--- src/rtl/traffic_pkg.sv ---
// Shared types for the traffic light controller: phase enumeration, lamp codes
// and the fixed phase rotation.
package traffic_pkg;

  typedef enum logic [2:0] {
    MAIN_G = 3'd0,
    MAIN_Y = 3'd1,
    RED_1  = 3'd2,
    SIDE_G = 3'd3,
    SIDE_Y = 3'd4,
    RED_2  = 3'd5,
    NIGHT  = 3'd6
  } state_t;

  // Lamp encoding: bit2 red, bit1 yellow, bit0 green.
  localparam logic [2:0] LAMP_RED = 3'b100;
  localparam logic [2:0] LAMP_YEL = 3'b010;
  localparam logic [2:0] LAMP_GRN = 3'b001;
  localparam logic [2:0] LAMP_OFF = 3'b000;

  function automatic state_t next_phase(input state_t s);
    case (s)
      MAIN_G:  next_phase = MAIN_Y;
      MAIN_Y:  next_phase = RED_1;
      RED_1:   next_phase = SIDE_G;
      SIDE_G:  next_phase = SIDE_Y;
      SIDE_Y:  next_phase = RED_2;
      default: next_phase = MAIN_G;
    endcase
  endfunction

endpackage

--- src/rtl/phase_timer.sv ---
// Phase countdown register: load has priority over tick; never counts below zero.
module phase_timer #(
  parameter int              W         = 7,
  parameter logic [W-1:0]    RST_VALUE = '0
) (
  input  logic         clkin,
  input  logic         rst,
  input  logic         load,
  input  logic [W-1:0] load_value,
  input  logic         tick,
  output logic [W-1:0] count
);

  logic [W-1:0] r_count;

  always_ff @(posedge clkin or posedge rst) begin
    if (rst) begin
      r_count <= RST_VALUE;
    end else if (load) begin
      r_count <= load_value;
    end else if (tick && (r_count != '0)) begin
      r_count <= r_count - 1'b1;
    end
  end

  assign count = r_count;

endmodule

--- src/rtl/traffic_light_ctrl.sv ---
// Two-road traffic light controller with pedestrian green cut and night
// flashing-yellow mode; all outputs registered.
module traffic_light_ctrl
  import traffic_pkg::*;
#(
  parameter int T_MAIN_GREEN = 30,
  parameter int T_SIDE_GREEN = 20,
  parameter int T_YELLOW     = 3,
  parameter int T_ALL_RED    = 2,
  parameter int T_PED_CUT    = 5
) (
  input  logic       clkin,
  input  logic       rst,
  input  logic       tick_en,
  input  logic       ped_req,
  input  logic       night_mode,
  output logic [2:0] main_lamp,
  output logic [2:0] side_lamp,
  output logic [6:0] countdown,
  output logic       ped_pending,
  output state_t     o_dbg_state
);

  localparam logic [6:0] D_MG = 7'(T_MAIN_GREEN);
  localparam logic [6:0] D_SG = 7'(T_SIDE_GREEN);
  localparam logic [6:0] D_Y  = 7'(T_YELLOW);
  localparam logic [6:0] D_AR = 7'(T_ALL_RED);
  localparam logic [6:0] D_PC = 7'(T_PED_CUT);

  function automatic logic [6:0] duration(input state_t s);
    case (s)
      MAIN_G:          duration = D_MG;
      SIDE_G:          duration = D_SG;
      MAIN_Y, SIDE_Y:  duration = D_Y;
      RED_1, RED_2:    duration = D_AR;
      default:         duration = 7'd0;
    endcase
  endfunction

  state_t     r_state;
  logic       r_flash;
  logic       r_ped;
  logic [2:0] r_main_lamp;
  logic [2:0] r_side_lamp;

  state_t     w_next_state;
  logic       w_next_flash;
  logic       w_load;
  logic [6:0] w_load_value;
  logic       w_tick;
  logic [6:0] w_count;
  logic [2:0] w_main_lamp;
  logic [2:0] w_side_lamp;

  phase_timer #(.W(7), .RST_VALUE(D_AR)) u_timer (
    .clkin      (clkin),
    .rst        (rst),
    .load       (w_load),
    .load_value (w_load_value),
    .tick       (w_tick),
    .count      (w_count)
  );

  always_ff @(posedge clkin or posedge rst) begin
    if (rst) begin
      r_state     <= RED_2;
      r_flash     <= 1'b0;
      r_ped       <= 1'b0;
      r_main_lamp <= LAMP_RED;
      r_side_lamp <= LAMP_RED;
    end else begin
      r_state     <= w_next_state;
      r_flash     <= w_next_flash;
      r_main_lamp <= w_main_lamp;
      r_side_lamp <= w_side_lamp;
      // A fresh request in the same cycle as side-green entry stays latched.
      if (ped_req) begin
        r_ped <= 1'b1;
      end else if ((w_next_state == SIDE_G) && (r_state != SIDE_G)) begin
        r_ped <= 1'b0;
      end
    end
  end

  always_comb begin
    w_next_state = r_state;
    w_next_flash = 1'b0;
    w_load       = 1'b0;
    w_load_value = 7'd0;
    w_tick       = 1'b0;
    if (r_state == NIGHT) begin
      w_next_flash = r_flash;
      if (tick_en) begin
        if (night_mode) begin
          w_next_flash = ~r_flash;
        end else begin
          w_next_state = RED_2;
          w_load       = 1'b1;
          w_load_value = D_AR;
        end
      end
    end else if (tick_en) begin
      if (w_count == 7'd1) begin
        w_next_state = next_phase(r_state);
        if (night_mode && ((r_state == RED_1) || (r_state == RED_2))) begin
          w_next_state = NIGHT;
        end
        w_load       = 1'b1;
        w_load_value = duration(w_next_state);
      end else if ((r_state == MAIN_G) && r_ped && (w_count > D_PC)) begin
        w_load       = 1'b1;
        w_load_value = D_PC;
      end else begin
        w_tick = 1'b1;
      end
    end
  end

  // Lamps are decoded from the next state so they register alongside it.
  always_comb begin
    w_main_lamp = LAMP_RED;
    w_side_lamp = LAMP_RED;
    case (w_next_state)
      MAIN_G: w_main_lamp = LAMP_GRN;
      MAIN_Y: w_main_lamp = LAMP_YEL;
      SIDE_G: w_side_lamp = LAMP_GRN;
      SIDE_Y: w_side_lamp = LAMP_YEL;
      NIGHT: begin
        w_main_lamp = w_next_flash ? LAMP_YEL : LAMP_OFF;
        w_side_lamp = w_next_flash ? LAMP_YEL : LAMP_OFF;
      end
      default: ;
    endcase
  end

  assign main_lamp   = r_main_lamp;
  assign side_lamp   = r_side_lamp;
  assign countdown   = w_count;
  assign ped_pending = r_ped;
  assign o_dbg_state = r_state;

endmodule

--- config.mk ---
export PLATFORM = asap7
export DESIGN_NAME = traffic_light_ctrl
export DESIGN_NICKNAME = d
export VERILOG_FILES = /design/src/rtl/traffic_pkg.sv /design/src/rtl/phase_timer.sv /design/src/rtl/traffic_light_ctrl.sv
export SDC_FILE = /design/constraint.sdc
export NUM_CORES = 1
export LEC_CHECK = 0
export BUFFER_PORTS_ARGS = -buffer_cell BUFx4_ASAP7_75t_R
export CORE_ASPECT_RATIO = 0.75
export CORE_MARGIN = 0.75
export CORE_UTILIZATION = 45
export CORNER = TC
export CTS_CLUSTER_DIAMETER = 8
export DETAILED_ROUTE_END_ITERATION = 16
export PLACE_DENSITY = 0.7
export SETUP_SLACK_MARGIN = 15.0
export SLEW_MARGIN = 20
export SYNTH_ARGS = -nofsm -noshare
export SYNTH_HDL_FRONTEND = slang
export SYNTH_SLANG_ARGS = --single-unit
--- constraint.sdc ---
# times in ps, capacitances in fF
create_clock -name clkin -period 600 [get_ports clkin]
set_clock_uncertainty 10 [all_clocks]
set_input_delay 90 -clock clkin [delete_from_list [all_inputs] [get_ports clkin]]
set_output_delay 90 -clock clkin [all_outputs]
set_load 3 [all_outputs]
==> results of run 1 <==
-- layout by cell type (no fill, tap or decap), types with 2 or more instances in the layout --
| cell type | netlist | layout |
|---|---|---|
| TIEHIx1 | 1 | 18 |
| OR4x1 | 4 | 4 |
| OAI21x1 | 3 | 3 |
| OA21x2 | 9 | 9 |
| NOR2x1 | 4 | 4 |
| OR3x1 | 5 | 5 |
| AOI22x1 | 3 | 3 |
| NAND3x1 | 2 | 2 |
| NAND2x1 | 5 | 5 |
| INVx2 | 4 | 4 |
| AND4x2 | 2 | 2 |
| AOI221x1 | 3 | 3 |
| BUFx2 | 1 | 3 |
| AND3x4 | 2 | 2 |
| OA211x2 | 6 | 6 |
| AND4x1 | 2 | 2 |
| NOR3x1 | 2 | 2 |
| AND2x2 | 7 | 7 |
| INVx1 | 18 | 18 |
| BUFx4 | 0 | 21 |
| AO21x1 | 9 | 9 |
| AND3x2 | 2 | 2 |
| AND3x1 | 5 | 5 |
| AOI21x1 | 4 | 4 |
| DFFASRHQNx1 | 18 | 18 |
-- synth_stat cells, drive strengths merged --
master	n
TIEHI	1
NAND3	2
OR4	4
AND4	4
XOR2	1
BUF	7
NOR2	4
AO221	1
AOI211	1
OR5	1
OR3	5
NAND2	6
OAI21	3
AOI22	3
AND2	7
NOR3	2
AO21	9
AND5	1
XNOR2	1
INV	24
OR2	1
AND3	9
OAI22	1
AOI221	3
OA211	6
OA22	1
AO32	1
AOI21	4
AO22	1
DFFASRHQN	18
OA21	9
AO211	1
-- metrics by stage --
step	power (mW)	instances	util [%]
finish	0.257	217	56.2
global route	0.266	217	56.2
CTS	0.256	217	56.2
detailed placement	0.234	213	55.2
global placement	0.232	213	55.2
floorplan	0.211	159	-
-- critical path, cell delays in order (launching register included) --
cell	delay [ps]
DFFASRHQNx1	118
NOR2x1	50
AOI221x1	39
OA21x2	42
AND3x2	35
OA211x2	27
-- cell type report --
class,count,area (um^2)
tie,18,0.787
timing repair buffer,21,2.14
tap,40,1.17
fill,191,18.0
clock buffer,4,0.394
inverter,24,1.24
multi-input combinational,92,10.6
sequential,18,6.82
-- how the worst max path moves through the flow --
| stage | start | endpoint |
|---|---|---|
| finish | o_dbg_state[1] | u_timer.count[5] |
| global route | o_dbg_state[1] | u_timer.count[5] |
| CTS | o_dbg_state[1] | u_timer.count[5] |
| detailed placement | o_dbg_state[1] | main_lamp[0] |
| global placement | o_dbg_state[1] | main_lamp[0] |
| floorplan | o_dbg_state[0] | main_lamp[0] |
-- power by group --
group          total [mW]  internal (mW)  switching (mW)
clock network      0.0229         0.0107          0.0122
logic               0.158         0.0759          0.0816
registers          0.0768         0.0503          0.0264
-- sequential cells by signal, summed over array words and instances, names as in the netlist --
| register | count |
|---|---|
| ped_pending | 1 |
| side_lamp | 3 |
| u_timer.count | 7 |
| r_flash | 1 |
| main_lamp | 3 |
| o_dbg_state | 3 |
-- cell families after synthesis --
family / share of synthesized area, %
buffers and inverters: 11.2
and+or+nand+nor: 24.7
xor gates and xnor gates: 1.71
other: 0.223
AOI/OAI and AO/OA: 27.4
DFF: 34.8
-- layer usage --
layer / wire, um / global-route usage [%] / vias up
M7: 0 / 0 / -
M6: 0 / 0 / 0
M5: 15 / 2.19 / 0
M4: 36 / 2.00 / 18
M3: 189 / 14.5 / 115
M2: 168 / 18.9 / 831
M1: - / - / 551
==> summary.md, run 1 <==
| Metric | Value |
|---|---|
| Post-Synthesis Cells | `roughly 140` |
| Ant. Diodes | `0` |
| Dpl cell area | `about 23 um^2` |
| Setup crit end kind | `flip-flop` |
| Max Cap Viol | `0` |
| Num ports | `22` |
| Root Driver | `BUFx2` |
| Worst-margin pin slew | `roughly 170 ps` |
| Clk slew on worst S/H paths | `approximately 35 ps` |
| Number of port buffers | `21` |
| Worst Hold Depth | `3` |
| DP HPWL | `just over 300 um` |
| Worst R2R End | `u_timer.count[5]` |
| Fin nets | `183` |
| Final Max Tran Viols | `0` |
| Final Cycle Share | `a little under three fifths` |
| Post-route cell area | `23.1 um^2` |
| R2r worst-path depth | `5` |
| Routed wire length | `just over 400 um` |
| Synth area leader | `DFFASRHQNx1` |
| Inserted Clock Buffers | `3` |
| Routed Antenna Nets | `0` |
| Hold Path Sink | `ped_pending` |
| CP arrival | `361 ps` |
| Cts repair resizes | `0` |
| Mapped Area | `just under 20 um^2` |
| Dpl ws | `271 ps` |
| Syn_area_per_cell | `0.138 um^2` |
| Yosys top cell area share | `between 30% and 40%` |
| Data required, critical path | `between 600 and 700 ps` |
| Flops & latches, synth | `18` |
| Die Y | `between 7 and 8 um` |
| H-tree level count | `1` |
| Layout cell share with drive strength beyond 1 | `36.7%` |
| Post-CTS Setup Bufs | `0` |
| P&R area growth vs syn | `17.8%` |
| Via/cell ratio | `roughly 7` |
| Hold_buf cts | `0` |
| P_leak | `16.6 nW` |
| Status | `complete, no violations` |
| First drt pass iteration count | `3` |
| Hold Path Class | `input pin to flip-flop` |
| Vias | `about 1500` |
| Cell variety after synth | `42` |
| Pwr/cell area | `~11000 nW/um^2` |
| Final setup fails | `0` |
| Area contributors post-synth | `DFFASRHQNx1, OA21x2, AO21x1` |
| Setup Total Neg Slack | `0 ps` |
| R2r setup slk | `approximately 260 ps` |
| Worst Hold Launch | `ped_req` |
| Setup WS post-layout | `approximately 260 ps` |
| Worst Hold Margin | `around 51 ps` |
| First-pass GRT wire length | `between 600 and 700 um` |
| Row count | `20` |
| Area of the core | `41.1 um^2` |
| Clock Path Buffers | `2` |
| Critical R2R Launch | `o_dbg_state[1]` |
| Slew headroom | `between 40% and 50%` |
| GRT overflow | `0` |
| Max Freq | `between 2000 and 3000 MHz` |
| Seq/Total Area, Yosys | `34.8%` |
| Drc violations | `0` |
| Die Wd | `approximately 9.1 um` |
| Routability congestion estimate | `0.533` |
| CTS tree | `done` |
| Initial drt markers | `51` |
| Unrepaired setup endpoints after global routing | `no` |
| Sink Count | `18` |
| Worst-skew pair later-pin latency | `47 ps` |
| Die area | `~66 um^2` |
| Worst Setup Start Kind | `flip-flop` |
| Crit-path max FO | `12` |
| Worst vdd ir | `2590 uV` |
| WS Path Type | `flip-flop to flip-flop` |
| Initial Utilization | `47.7%` |
| Post-route minimum period | `340 ps` |
| Vias in the first global route | `approximately 1400` |
| Hold Vio Cnt, Final | `0` |
| Largest net degree at the start of global routing | `19` |
| Synth warn | `1` |
| WL/cell | `1.88 um` |
| Overall Global Routing Usage | `7.70%` |
(Power assumes the default switching activity.)
==> run 2: changes to the inputs <==
==> constraint.sdc (replaced) <==
# times in ps, capacitances in fF
create_clock -name clkin -period 340 [get_ports clkin]
set_clock_uncertainty 10 [all_clocks]
set_input_delay 51 -clock clkin [delete_from_list [all_inputs] [get_ports clkin]]
set_output_delay 51 -clock clkin [all_outputs]
set_load 3 [all_outputs]
==> run 2 against run 1 <==
  * Die area unchanged
  * Final cell count increased by 1.4%
  * Hold slack lost 37 ps
  * Routed wire length is 5.6% lower
  * Worst setup slack worse by 230 ps
  * Critical path depth unchanged
  * Maximum frequency increased by 8.9%
  * Sequential power is 67% higher
==> summary.md, run 2 (synthesized netlist as in run 1, its figures left out) <==
| Metric | Value |
|---|---|
| Dpl cell area | `23.0 um^2 (+1.2%)` |
| Die Y | `7.22 um (unchanged)` |
| DP HPWL | `304 um (-1.5%)` |
| Number of port buffers | `21 (unchanged)` |
| Setup Total Neg Slack | `0 ps (unchanged)` |
| Overall Global Routing Usage | `7.55% (-0.15 points)` |
| Post-route cell area | `23.4 um^2 (+1.1%)` |
| R2r setup slk | `28 ps (-232 ps)` |
| P&R area growth vs syn | `19.2%` |
| Clock Path Buffers | `2 (unchanged)` |
| Initial drt markers | `74 (+45%)` |
| Placed Instances | `216 (+1.4%)` |
| Layout cell share with drive strength beyond 1 | `37.8% (+1.1 points)` |
| Inserted Clock Buffers | `3 (unchanged)` |
| Routed wire length | `386 um (-5.6%)` |
| Sequential share of power | `28.0% (-1.8 points)` |
| WS Path Type | `flip-flop to flip-flop` |
| Initial Utilization | `47.7% (unchanged)` |
| Fin nets | `186 (+1.6%)` |
| Critical R2R Launch | `u_timer.count[1]` |
| Die Wd | `9.12 um (unchanged)` |
| Net Sw Power | `0.211 mW (+75%)` |
| Hold Path Class | `input pin to flip-flop` |
| Worst R2R End | `side_lamp[1]` |
| Sequential cell area | `6.82 um^2 (unchanged)` |
| Routed Antenna Nets | `0 (unchanged)` |
| First-pass GRT wire length | `642 um (-1.1%)` |
| Post-CTS Setup Bufs | `0 (unchanged)` |
| Post-route minimum period | `312 ps (-27.8 ps)` |
| Hold Vio Cnt, Final | `0 (unchanged)` |
| Clock power share | `8.4% (-0.5 points)` |
| H-tree level count | `1 (unchanged)` |
| Root Driver | `BUFx2` |
| Max Cap Viol | `0 (unchanged)` |
| Worst Hold Launch | `ped_req` |
| Final setup fails | `0 (unchanged)` |
| Ant. Diodes | `0 (unchanged)` |
| Worst-margin pin slew | `169 ps (-3.42 ps)` |
| Pwr/cell area | `19600 nW/um^2 (+76%)` |
| First drt pass iteration count | `4 (+1)` |
| Largest net degree at the start of global routing | `19 (unchanged)` |
| Max FFs per register | `7 (unchanged)` |
| Status | `complete, no violations` |
| Max Freq | `3200 MHz (+8.9%)` |
| Crit-path max FO | `8 (-4)` |
| Data required, critical path | `360 ps (-262 ps)` |
| Most common cell after layout, fill and taps aside | `BUFx4` |
| Setup crit end kind | `flip-flop` |
| Worst-skew pair later-pin latency | `46 ps (about the same)` |
| Multi-input gate area | `10.6 um^2 (unchanged)` |
| Highest-count cells in the layout ignoring fill and taps | `BUFx4, INVx1, DFFASRHQNx1, TIEHIx1` |
| Post-Layout Cell Count | `220 (+1.4%)` |
| Unrepaired setup endpoints after global routing | `no` |
| CP arrival | `332 ps (-30 ps)` |
| Sink Count | `18 (unchanged)` |
| CTS tree | `done` |
| Clk slew on worst S/H paths | `33 ps (-2 ps)` |
| Internal power | `0.247 mW (+80%)` |
| GRT overflow | `0 (unchanged)` |
| Cts repair resizes | `0 (unchanged)` |
| Net Sw Frac | `46.0% (-0.71 points)` |
| P_leak | `17.0 nW (+2.1%)` |
| R2r worst-path depth | `5 (unchanged)` |
| Filler Cell Count | `222 (+16%)` |
| Vias in the first global route | `1355 (unchanged)` |
| Final Max Tran Viols | `0 (unchanged)` |
| Via/cell ratio | `6.74 (-3.5%)` |
| Hold_buf cts | `0 (unchanged)` |
| Final Cycle Share | `91.8% (+35 points)` |
| Total power | `0.458 mW (+78%)` |
| Row count | `20 (unchanged)` |
| Worst Setup Start Kind | `flip-flop` |
| Crit path to | `side_lamp[1]` |
| WL/cell | `1.75 um (-6.9%)` |
| Vias | `1482 (-2.2%)` |
| Worst Hold Margin | `13.5 ps (-37.4 ps)` |
| Comb power frac | `63.5% (+2.3 points)` |
| Slew headroom | `47.3% (+1.1 points)` |
| Routability congestion estimate | `0.537 (+0.66%)` |
| Drc violations | `0 (unchanged)` |
| Die area | `65.8 um^2 (unchanged)` |
| Critical Path Source | `u_timer.count[1]` |
| Area of the core | `41.1 um^2 (unchanged)` |
| Num ports | `22 (unchanged)` |
| Worst vdd ir | `4350 uV (+68%)` |
-- run 2: changes by cell type in the layout (fill, tap and decap cells not counted), sizes merged --
cell  change
BUF       +3
-- run 2: per-layer routing --
metal | vias to the layer above | global-route usage [%] | share of wire (%) | routed length (um)
M1 | 558 | - | - | -
M2 | 807 | 17.5 | 40 | 155
M3 | 103 | 15.3 | 48 | 184
M4 | 14 | 2.55 | 9.6 | 37
M5 | 0 | 1.44 | 2.3 | 9
M6 | 0 | 0 | 0 | 0
M7 | - | 0 | 0 | 0
-- run 2: through the flow --
| stage | util (%) | worst slack [ps] |
|---|---|---|
| after detailed placement | 55.9 | 38.0 |
| after global placement | 55.9 | 39.5 |
| after CTS | 56.8 | 31.9 |
| after floorplan | - | 68.1 |
| final | 56.8 | 27.9 |
| after global routing | 56.8 | 19.1 |
-- run 2: worst min path at each step --
stage | depth (start not counted) | slack [ps] | end
global route | 3 | 10 | ped_pending
finish | 3 | 14 | ped_pending
global placement | 1 | 54 | ped_pending
floorplan | 2 | 43 | ped_pending
CTS | 3 | 13 | ped_pending
detailed placement | 1 | 55 | ped_pending
-- run 2: cell type report --
class,instances,area share (%)
Multi-Input combinational cell,92,45.2
Tie cell,18,3.37
Tap cell,40,4.99
Clock buffer,4,1.68
Sequential cell,18,29.2
Inverter,24,5.30
Timing Repair Buffer,24,10.3
-- run 2: critical path, cell delays in order (launching register included) --
cell         delay, ps
DFFASRHQNx1         95
NAND3x1             20
OR4x1               68
AOI22x1             33
AND3x2              40
OA21x2              25
-- run 2: power by group through the flow --
stage          combinational [mW]  sequential (mW)  clock, mW
2_1_floorplan               0.261            0.111          0
3_3_place_gp                0.287            0.129          0
3_5_place_dp                0.289            0.130          0
4_1_cts                     0.290            0.128     0.0399
5_1_grt                     0.303            0.131     0.0424
6_report                    0.291            0.128     0.0386
